File: src/rtl/arq_pkg.sv
// -----------------------------------------------------------------------------
// arq_pkg
// Shared definitions for the sender ARQ sequencer: FSM state encodings (also
// decoded by tran_rec and the debug LEDs), default parameter values and a
// small helper that tells which states stall the mapper.
// -----------------------------------------------------------------------------
package arq_pkg;

    // Encodings are fixed because o_state is decoded outside this block.
    typedef enum logic [2:0] {
        ST_IDLE   = 3'd0,
        ST_LIVE   = 3'd1,
        ST_WAIT   = 3'd2,
        ST_REPLAY = 3'd3,
        ST_FLUSH  = 3'd4,
        ST_FAIL   = 3'd5
    } arq_state_t;

    localparam int FRAME_BYTES_DEF = 64;      // bytes per frame, FAS included
    localparam int ACK_TIMEOUT_DEF = 100000;  // cycles before implicit NACK
    localparam int MAX_RETRIES_DEF = 3;       // replays allowed per frame
    localparam int TMR_W_DEF       = 17;      // 2**TMR_W > ACK_TIMEOUT
    localparam int RETRY_W         = 2;       // width of the retry counter

    // Every state except IDLE and LIVE keeps the mapper stalled.
    function automatic logic holds_mapper(input arq_state_t st);
        return (st == ST_WAIT)  || (st == ST_REPLAY) ||
               (st == ST_FLUSH) || (st == ST_FAIL);
    endfunction

endpackage

File: src/rtl/arq_timer.sv
// -----------------------------------------------------------------------------
// arq_timer
// Loadable down-counter that times the ACK window.
//   i_clk       system clock
//   i_rst       asynchronous, active-high reset
//   i_load      load i_load_val (takes priority over i_dec)
//   i_dec       decrement by one, saturating at zero
//   i_load_val  value loaded on i_load
//   o_zero      registered: high from the cycle after the count sat at zero
// The zero flag lags the count by one cycle, so the cycle in which the count
// sits at zero still belongs to the ACK window; an ACK there beats the
// timeout, and the window is ACK_TIMEOUT+1 cycles counted from WAIT entry.
// -----------------------------------------------------------------------------
module arq_timer
    import arq_pkg::*;
#(
    parameter int TMR_W = TMR_W_DEF
) (
    input  logic             i_clk,
    input  logic             i_rst,
    input  logic             i_load,
    input  logic             i_dec,
    input  logic [TMR_W-1:0] i_load_val,
    output logic             o_zero
);

    logic [TMR_W-1:0] r_cnt;
    logic             r_zero;

    always_ff @(posedge i_clk or posedge i_rst) begin
        if (i_rst) begin
            r_cnt  <= '0;
            r_zero <= 1'b0;
        end else if (i_load) begin
            r_cnt  <= i_load_val;
            r_zero <= 1'b0;
        end else if (i_dec) begin
            if (r_cnt != '0) begin
                r_cnt <= r_cnt - TMR_W'(1);
            end
            r_zero <= (r_cnt == '0);
        end
    end

    assign o_zero = r_zero;

endmodule

File: src/rtl/arq_ctrl.sv
// -----------------------------------------------------------------------------
// arq_ctrl
// Sequencer for the sender ARQ path between mapper, line FIFO and tran_rec.
// Chooses live mapper data or line FIFO replay for tran_rec, stalls the mapper
// while a frame is unacknowledged, runs the ACK timeout and retry count, and
// pulses the line FIFO flush after a good ACK (or an abandoned frame).
//   i_clk        system clock
//   i_rst        asynchronous, active-high reset
//   i_arq_en     ARQ switch; 0 = pass-through, no ACK wait
//   i_map_valid  mapper byte accepted by tran_rec this cycle
//   i_map_fas    qualifies i_map_valid: byte is first of frame
//   i_lf_valid   line FIFO has output data
//   i_tr_ready   tran_rec input FIFO can take a byte
//   i_ack_good   1-cycle ACK pulse
//   i_ack_bad    1-cycle NACK pulse (wins over a simultaneous ACK)
//   i_clr_fail   1-cycle pulse: leave FAIL
//   o_map_hold   stall mapper
//   o_sel_lf     1 = tran_rec fed from line FIFO
//   o_lf_rd      line FIFO tready (combinational so no byte is lost)
//   o_lf_flush   1-cycle line FIFO reset pulse
//   o_retry_cnt  replays done for the current frame
//   o_fail       retry limit exhausted
//   o_state      FSM state for debug LEDs
// All outputs except o_lf_rd are registered from the next-state decode.
// -----------------------------------------------------------------------------
module arq_ctrl
    import arq_pkg::*;
#(
    parameter int FRAME_BYTES = FRAME_BYTES_DEF,
    parameter int ACK_TIMEOUT = ACK_TIMEOUT_DEF,
    parameter int MAX_RETRIES = MAX_RETRIES_DEF,
    parameter int TMR_W       = TMR_W_DEF
) (
    input  logic               i_clk,
    input  logic               i_rst,
    input  logic               i_arq_en,
    input  logic               i_map_valid,
    input  logic               i_map_fas,
    input  logic               i_lf_valid,
    input  logic               i_tr_ready,
    input  logic               i_ack_good,
    input  logic               i_ack_bad,
    input  logic               i_clr_fail,
    output logic               o_map_hold,
    output logic               o_sel_lf,
    output logic               o_lf_rd,
    output logic               o_lf_flush,
    output logic [RETRY_W-1:0] o_retry_cnt,
    output logic               o_fail,
    output logic [2:0]         o_state
);

    localparam int                 CNT_W     = $clog2(FRAME_BYTES);
    localparam logic [CNT_W-1:0]   LAST_BYTE = CNT_W'(FRAME_BYTES - 1);
    localparam logic [TMR_W-1:0]   TMR_LOAD  = TMR_W'(ACK_TIMEOUT - 1);
    localparam logic [RETRY_W-1:0] RETRY_MAX = RETRY_W'(MAX_RETRIES);

    arq_state_t         r_state;
    arq_state_t         w_next_state;
    logic [CNT_W-1:0]   r_byte_cnt;
    logic [RETRY_W-1:0] r_retry;
    logic               r_map_hold;
    logic               r_sel_lf;
    logic               r_lf_flush;
    logic               r_fail;

    logic               w_cnt_clr;
    logic               w_cnt_inc;
    logic               w_retry_inc;
    logic               w_retry_clr;
    logic               w_tmr_load;
    logic               w_tmr_dec;
    logic               w_tmr_zero;
    logic               w_lf_hs;

    assign w_tmr_dec = (r_state == ST_WAIT);
    // Replay bytes count only on a real line FIFO handshake.
    assign w_lf_hs   = i_lf_valid && i_tr_ready;

    arq_timer #(
        .TMR_W      (TMR_W)
    ) u_timer (
        .i_clk      (i_clk),
        .i_rst      (i_rst),
        .i_load     (w_tmr_load),
        .i_dec      (w_tmr_dec),
        .i_load_val (TMR_LOAD),
        .o_zero     (w_tmr_zero)
    );

    // Next-state and counter-control decode.
    always_comb begin
        // NOTE: every signal assigned here gets a default first, so no path
        // through the case can leave one unassigned and infer a latch.
        w_next_state = r_state;
        w_cnt_clr    = 1'b0;
        w_cnt_inc    = 1'b0;
        w_retry_inc  = 1'b0;
        w_retry_clr  = 1'b0;
        w_tmr_load   = 1'b0;

        case (r_state)
            ST_IDLE: begin
                // The FAS byte is byte 0; non-FAS bytes here are ignored.
                if (i_map_valid && i_map_fas) begin
                    w_next_state = ST_LIVE;
                    w_cnt_inc    = 1'b1;
                end
            end

            ST_LIVE: begin
                if (i_map_valid) begin
                    if (r_byte_cnt == LAST_BYTE) begin
                        w_cnt_clr = 1'b1;
                        // arq_en is looked at only here, at frame end.
                        if (i_arq_en) begin
                            w_next_state = ST_WAIT;
                            w_tmr_load   = 1'b1;
                        end else begin
                            w_next_state = ST_FLUSH;
                        end
                    end else begin
                        w_cnt_inc = 1'b1;
                    end
                end
            end

            ST_WAIT: begin
                // Priority: abandon > NACK (even with ACK) > ACK > timeout.
                // An ACK in the timeout cycle therefore still flushes.
                if (!i_arq_en) begin
                    w_next_state = ST_FLUSH;
                end else if (i_ack_bad || (!i_ack_good && w_tmr_zero)) begin
                    if (r_retry == RETRY_MAX) begin
                        w_next_state = ST_FAIL;
                    end else begin
                        w_next_state = ST_REPLAY;
                        w_retry_inc  = 1'b1;
                        w_cnt_clr    = 1'b1;
                    end
                end else if (i_ack_good) begin
                    w_next_state = ST_FLUSH;
                end
            end

            ST_REPLAY: begin
                // No timeout here: an empty line FIFO simply stalls.
                if (!i_arq_en) begin
                    w_next_state = ST_FLUSH;
                end else if (w_lf_hs) begin
                    if (r_byte_cnt == LAST_BYTE) begin
                        w_next_state = ST_WAIT;
                        w_tmr_load   = 1'b1;
                        w_cnt_clr    = 1'b1;
                    end else begin
                        w_cnt_inc = 1'b1;
                    end
                end
            end

            ST_FLUSH: begin
                w_next_state = ST_IDLE;
                w_retry_clr  = 1'b1;
            end

            ST_FAIL: begin
                if (!i_arq_en || i_clr_fail) begin
                    w_next_state = ST_FLUSH;
                end
            end

            default: begin
                w_next_state = ST_IDLE;
                w_cnt_clr    = 1'b1;
                w_retry_clr  = 1'b1;
            end
        endcase
    end

    // State, counters and registered outputs.
    always_ff @(posedge i_clk or posedge i_rst) begin
        if (i_rst) begin
            r_state    <= ST_IDLE;
            r_byte_cnt <= '0;
            r_retry    <= '0;
            r_map_hold <= 1'b0;
            r_sel_lf   <= 1'b0;
            r_lf_flush <= 1'b0;
            r_fail     <= 1'b0;
        end else begin
            // NOTE: sequential state uses non-blocking assignments so every
            // flop samples pre-edge values regardless of statement order.
            r_state    <= w_next_state;
            r_map_hold <= holds_mapper(w_next_state);
            r_sel_lf   <= (w_next_state == ST_REPLAY);
            r_lf_flush <= (w_next_state == ST_FLUSH);
            r_fail     <= (w_next_state == ST_FAIL);

            if (w_cnt_clr) begin
                r_byte_cnt <= '0;
            end else if (w_cnt_inc) begin
                r_byte_cnt <= r_byte_cnt + CNT_W'(1);
            end

            if (w_retry_clr) begin
                r_retry <= '0;
            end else if (w_retry_inc && (r_retry != RETRY_MAX)) begin
                r_retry <= r_retry + RETRY_W'(1);
            end
        end
    end

    assign o_map_hold  = r_map_hold;
    assign o_sel_lf    = r_sel_lf;
    assign o_lf_flush  = r_lf_flush;
    assign o_fail      = r_fail;
    assign o_retry_cnt = r_retry;
    assign o_state     = r_state;
    // Combinational so the read strobe tracks i_tr_ready in the same cycle.
    assign o_lf_rd     = (r_state == ST_REPLAY) && i_tr_ready;

endmodule

File: config.mk
export PLATFORM = asap7
export DESIGN_NAME = arq_ctrl
export DESIGN_NICKNAME = d
export VERILOG_FILES = /design/src/rtl/arq_pkg.sv /design/src/rtl/arq_timer.sv /design/src/rtl/arq_ctrl.sv
export SDC_FILE = /design/constraint.sdc
export NUM_CORES = 1
export LEC_CHECK = 0
export BUFFER_PORTS_ARGS = -buffer_cell BUFx2_ASAP7_75t_R
export CELL_PAD_IN_SITES_DETAIL_PLACEMENT = 1
export CELL_PAD_IN_SITES_GLOBAL_PLACEMENT = 1
export CORE_ASPECT_RATIO = 0.5
export CORE_UTILIZATION = 54
export CORNER = TC
export CTS_BUF_LIST = BUFx4_ASAP7_75t_R
export CTS_CLUSTER_SIZE = 24
export DETAILED_ROUTE_END_ITERATION = 8
export PLACE_DENSITY = 0.94
export SYNTH_ARGS = -nofsm -noshare
export SYNTH_HDL_FRONTEND = slang
export SYNTH_SLANG_ARGS = --single-unit
File: constraint.sdc
# times in ps, capacitances in fF
create_clock -name i_clk -period 725 [get_ports i_clk]
set_input_delay 0 -clock i_clk [delete_from_list [all_inputs] [get_ports i_clk]]
set_output_delay 0 -clock i_clk [all_outputs]
set_load 2 [all_outputs]
==> results of run 1 <==
-- critical path: stages (launching register included) --
cell and delay [ps]:
DFFASRHQNx1 107, NAND2x2 35, NOR2x1 35, OA31x2 77
OA211x2 61, AOI211x1 15
-- stage by stage --
stage               cell area (sq um)  setup slack [ps]
detailed placement              34.77             378.3
floorplan                       33.01             454.7
finish                          35.78             372.5
CTS                             35.78             378.7
global placement                34.77             384.6
global route                    35.78             360.2
-- layout make-up --
cell class	instances	share of cell area [%]
clock buffer	5	1.426
clock inverter	3	0.5705
inverter	30	3.993
multi-input combinational	152	46.98
sequential	33	34.96
tap	38	3.097
tie	33	4.034
timing repair buffer	24	4.931
-- power breakdown --
group,internal (mW),switching (mW)
registers,0.0569,0.0154
clock network,0.0138,0.0201
logic,0.0288,0.0333
-- kinds of logic after synthesis --
| family | Yosys count | synth area share [%] |
|---|---|---|
| other | 1 | 0.1384 |
| AOI/OAI and AO/OA | 57 | 22.19 |
| DFF | 33 | 39.58 |
| buffers and inverters | 36 | 7.103 |
| and+or+nand+nor | 93 | 29.98 |
| xor gates and xnor gates | 2 | 1.015 |
-- routing by layer --
layer / part of all wire [%] / vias up
M1: - / 859
M2: 36 / 1319
M3: 53 / 162
M4: 9.9 / 13
M5: 1.4 / 0
M6: 0 / 0
M7: 0 / -
-- worst paths after layout --
kind | depth (start not counted) | endpoint | start | slack, ps
max | 5 | u_timer.r_cnt[2] | o_state[2] | 372
min | 5 | o_retry_cnt[0] | i_ack_bad | 9
max reg2reg | 5 | u_timer.r_cnt[2] | o_state[2] | 372
min reg2reg | 1 | u_timer.r_cnt[16] | u_timer.r_cnt[16] | 58
max in group asynchronous | 5 | r_byte_cnt[0] | i_rst | 684
min in group asynchronous | 5 | u_timer.r_cnt[0] | i_rst | 15
-- synth_stat cells, drive strengths merged --
cell type / n / area share (%)
AOI211: 3 / 1.7
OA31: 1 / 0.69
AND3: 21 / 5.9
OA22: 1 / 0.46
NOR2: 16 / 4.4
INV: 30 / 4.5
NAND2: 14 / 4.1
AND2: 13 / 4.2
XOR2: 2 / 1.0
AO33: 1 / 0.46
TIEHI: 1 / 0.14
AO31: 2 / 1.5
AND5: 4 / 2.6
AOI22: 1 / 0.46
AND4: 4 / 1.3
NOR3: 2 / 1.4
DFFASRHQN: 33 / 40
OR2: 4 / 1.1
OAI21: 13 / 4.8
AO21: 12 / 3.3
OA21: 8 / 2.6
AO32: 2 / 0.74
NAND3: 2 / 1.0
AO221: 2 / 0.92
OR5: 3 / 1.1
BUF: 6 / 2.6
AOI221: 2 / 1.3
OR4: 4 / 1.3
AOI21: 6 / 2.2
OR3: 6 / 1.7
OA211: 3 / 1.1
-- state kept, by name, indices dropped and copies added (netlist names) --
signal	flops
o_retry_cnt	2
o_map_hold	1
o_lf_flush	1
o_sel_lf	1
r_byte_cnt	6
u_timer.o_zero	1
u_timer.r_cnt	17
o_state	3
o_fail	1
==> run summary, run 1 <==
Status - completed
First-pass GRT wire length - 1170 microns
Synthesis-stage register bit count - 33
Fillers - 400
Worst-path fanout max - 21
WL per Instance - 2.230 microns
Vias per cell - 7.399
HPWL Detailed - 490.4 microns
DRT M2 WL - 252 microns
Initial detailed-routing violation count - 52
Clk slew on worst S/H paths - 23 ps
Routed wl M3 - 376 microns
Fin Hold WS - 8.907 ps
Synth Instances - 222
Max clock buf depth - 2
Setup repair bufs after CTS - 0
Slew Viols, Final - 0
Setup TNS - 0 ps
Mean Syn Cell Area - 0.1424 sq um
All-Layer GR Usage - 9.478%
Max frequency - 2837 MHz
Grt M3 use - 20.09%
Synth warn - 1
Slew @ Worst Pin - 114.3 ps
Via Count - 2353
H-tree Lvls - 2
Largest net degree at the start of global routing - 34
Hold Crit Class - input port to flop
P per Cell Area - 4705 mW/mm^2
Crit end category - flop
Worst Path Arrival - 390 ps
Sequential area share after synthesis - 39.58%
Fin crit period - 352.5 ps
Area of the multi-input gates - 16.81 sq um
GRT M2 Usage - 21.61%
Share of cells above drive strength 1 - 27.14%
Insertion delay to the later sink of the worst-skew pair - 56 ps
Tcrit/Tclk final - 48.62%
Rows - 19
Core Box Area - 55.13 sq um
Fin util - 64.90%
Vert. Die Dim - 7.410 microns
Max_cap viols - 0
Sequential Area - 12.51 sq um
Routed wire length - 709 microns
Initial Util - 57.34%
Drt drc - 0
GR peak layer - M2
Final Instance Count excl. Fillers - 318
Total grt overflow - 0
Number of distinct library cells after synthesis - 40
Clock sinks - 33
Hold-fix buffers at CTS - 4
Die ar. - 94.99 sq um
Vias in the first global route - 2281
Routed Antenna Nets - 0
Boundary Pins - 20
CTS tree - built
Die X - 12.82 microns
Port Buffers - 19
Netlist Area Pre-Place - 31.61 sq um
Commonest non-fill, non-tap cells in the layout - DFFASRHQNx1, TIEHIx1, INVx1
Layout area overhead - 13.19%
WL M4 - 70 microns
GPL Wtd Cong - 0.5162
PostCTS Resize Cnt - 0
Static leakage - 26.78 nW
Relative slew margins - 64.29%
Final hold viol count - 0
Endpoints failing setup - 0
M4 Track Usage GR - 2.685%
RSZ-0062 raised after global routing - false
Worst Path Required - 762 ps
Diodes inserted - 0
Peak VDD IR - 1.888 mV
Fin Clk Skew - 3.429 ps
Final layout net count - 289
Critical path type - flop to flop
Pwr Total - 0.1683 mW
Clock Root Buffer - BUFx4
Critical Path Start Type - flop
CTS buffer count - 5
Placed cells - 306
Initial DRT Pass Iterations - 4
Note: power is estimated with default switching activity, not from simulation.
==> run 2, diff against run 1 <==
--- a/config.mk
+++ b/config.mk
@@ -9,12 +9,12 @@
 export CELL_PAD_IN_SITES_DETAIL_PLACEMENT = 1
 export CELL_PAD_IN_SITES_GLOBAL_PLACEMENT = 1
 export CORE_ASPECT_RATIO = 0.5
-export CORE_UTILIZATION = 54
+export CORE_UTILIZATION = 50
 export CORNER = TC
 export CTS_BUF_LIST = BUFx4_ASAP7_75t_R
 export CTS_CLUSTER_SIZE = 24
 export DETAILED_ROUTE_END_ITERATION = 8
-export PLACE_DENSITY = 0.94
+export PLACE_DENSITY = 0.88
 export SYNTH_ARGS = -nofsm -noshare
 export SYNTH_HDL_FRONTEND = slang
 export SYNTH_SLANG_ARGS = --single-unit
==> constraint.sdc (replaced) <==
# times in ps, capacitances in fF
create_clock -name i_clk -period 329 [get_ports i_clk]
set_input_delay 0 -clock i_clk [delete_from_list [all_inputs] [get_ports i_clk]]
set_output_delay 0 -clock i_clk [all_outputs]
set_load 2 [all_outputs]
==> run summary, run 2 (synthesis gave the netlist of run 1 again) <==
Vias per cell - 7.213 (-2.5%)
Rows - 20 (+1)
Static leakage - 28.39 nW (+6.0%)
Relative slew margins - 51.46% (-13 points)
Die X - 13.24 microns (+3.3%)
Fin Hold WS - 8.528 ps (-0.3793 ps)
Max reg flops - 17 (unchanged)
PostCTS Resize Cnt - 0 (unchanged)
Largest net degree at the start of global routing - 19 (-44%)
Clock Root Buffer - BUFx4
Max clock buf depth - 2 (unchanged)
Port Buffers - 19 (unchanged)
Pwr Total - 0.3681 mW (+120%)
GRT M2 Usage - 18.61% (-3.0 points)
Insertion delay to the later sink of the worst-skew pair - 55 ps (about the same)
First-pass GRT wire length - 1056 microns (-9.7%)
Die ar. - 100.9 sq um (+6.3%)
Final hold viol count - 0 (unchanged)
Clock power frac - 19.5% (-0.7 points)
CTS buffer count - 5 (unchanged)
Diodes inserted - 0 (unchanged)
Routed wl M3 - 312 microns (-17%)
Core Box Area - 60.36 sq um (+9.5%)
GR peak layer - M2
Critical Path Start Type - flop
CTS tree - built
Most flops, register - u_timer.r_cnt
Fin util - 60.58% (-4.3 points)
P per Cell Area - 10070 mW/mm^2 (+110%)
Endpoints failing setup - 0 (unchanged)
Vias in the first global route - 2242 (-1.7%)
Final layout net count - 297 (+2.8%)
HPWL Detailed - 471 microns (-4.0%)
Layout area overhead - 15.68%
M4 Track Usage GR - 2.797% (+0.11 points)
WL per Instance - 1.909 microns (-14%)
Hold Crit Class - input port to flop
Switching Fraction - 39.19% (-1.7 points)
Initial Util - 52.37% (-5.0 points)
Hold path startpoint - i_ack_bad
Share of cells above drive strength 1 - 29.17% (+2.0 points)
Hold Crit Depth - 5 (unchanged)
Initial detailed-routing violation count - 99 (+90%)
Worst-path fanout max - 8 (-62%)
Fin area - 36.57 sq um (+2.2%)
All-Layer GR Usage - 8.037% (-1.4 points)
Clock sinks - 33 (unchanged)
Worst r2r path cells - 6 (+1)
Worst Path Required - 369 ps (-393 ps)
Max_cap viols - 0 (unchanged)
Reg2reg start - u_timer.r_cnt[1]
Routed wire length - 626 microns (-12%)
Logic pwr share - 39.9% (+3.0 points)
Drt drc - 0 (unchanged)
Via Count - 2366 (+0.55%)
Boundary Pins - 20 (unchanged)
Area after DPL - 35.59 sq um (+2.3%)
GPL Wtd Cong - 0.5306 (+2.8%)
Commonest non-fill, non-tap cells in the layout - DFFASRHQNx1, TIEHIx1, INVx1
Worst Path Arrival - 329 ps (-61 ps)
Vert. Die Dim - 7.622 microns (+2.9%)
RSZ-0062 raised after global routing - false
Slew @ Worst Pin - 155.3 ps (+41.07 ps)
Total grt overflow - 0 (unchanged)
Grt M3 use - 16.02% (-4.1 points)
Status - completed
WL M4 - 53 microns (-24%)
Crit end category - flop
Setup TNS - 0 ps (unchanged)
Switch Pwr - 0.1442 mW (+110%)
Register share of total power - 40.6% (-2.3 points)
Fin crit period - 288.5 ps (-63.99 ps)
Slew Viols, Final - 0 (unchanged)
Critical Path Start - u_timer.r_cnt[1]
Max frequency - 3466 MHz (+22%)
Fin Clk Skew - 3.416 ps (-0.01219 ps)
H-tree Lvls - 2 (unchanged)
Clk slew on worst S/H paths - 22 ps (about the same)
P_int - 0.2238 mW (+120%)
Routed Antenna Nets - 0 (unchanged)
DRT M2 WL - 246 microns (-2.4%)
Tcrit/Tclk final - 87.70% (+39 points)
Initial DRT Pass Iterations - 3 (-1)
Peak VDD IR - 4.366 mV (+130%)
Critical path type - flop to flop
-- run 2: repair_timing --
action                    4_1_cts  5_1_grt
hold buffers                    4        0
hold endpoints to repair       20        0
setup buffers                   0        0
-- run 2: final timing paths --
check	end	slack, ps
min in group asynchronous	u_timer.r_cnt[1]	14
max in group asynchronous	u_timer.r_cnt[6]	220
setup reg to reg	u_timer.o_zero	40
hold / removal	o_retry_cnt[0]	9
setup / recovery	u_timer.o_zero	40
hold reg to reg	u_timer.r_cnt[16]	57
-- run 2: power by group through the flow --
stage,Sequential [mW],Combinational [mW],Clock (mW)
2_1_floorplan,0.149,0.126,0
3_3_place_gp,0.152,0.142,0
3_5_place_dp,0.153,0.145,0
4_1_cts,0.150,0.146,0.0728
5_1_grt,0.151,0.153,0.0761
6_report,0.149,0.147,0.0718
-- run 2: layout make-up --
| cell class | count | area (sq um) |
|---|---|---|
| clock inverter | 3 | 0.1750 |
| timing repair buffer | 32 | 2.522 |
| sequential | 33 | 12.51 |
| fill | 433 | 23.79 |
| clock buffer | 5 | 0.5103 |
| tie | 33 | 1.443 |
| tap | 40 | 1.166 |
| inverter | 30 | 1.429 |
| multi-input combinational | 152 | 16.81 |
-- run 2: metal layers --
layer	up-vias	share of wire [%]
M1	875	-
M2	1348	39
M3	126	50
M4	17	8.5
M5	0	2.2
M6	0	0
M7	-	0
-- run 2: critical path, cell delays in order, from the launching register on --
cell and delay (ps):
DFFASRHQNx1 78, AND4x1 50, BUFx3 29, AND2x4 22, AO31x2 37, AND2x4 32, OA21x2 24
-- run 2: metrics by stage --
stage	setup WS (ps)	std cells
5_1_grt	34.20	328
3_5_place_dp	46.01	316
4_1_cts	42.80	328
6_report	40.47	328
3_3_place_gp	50.50	316
2_1_floorplan	58.71	254
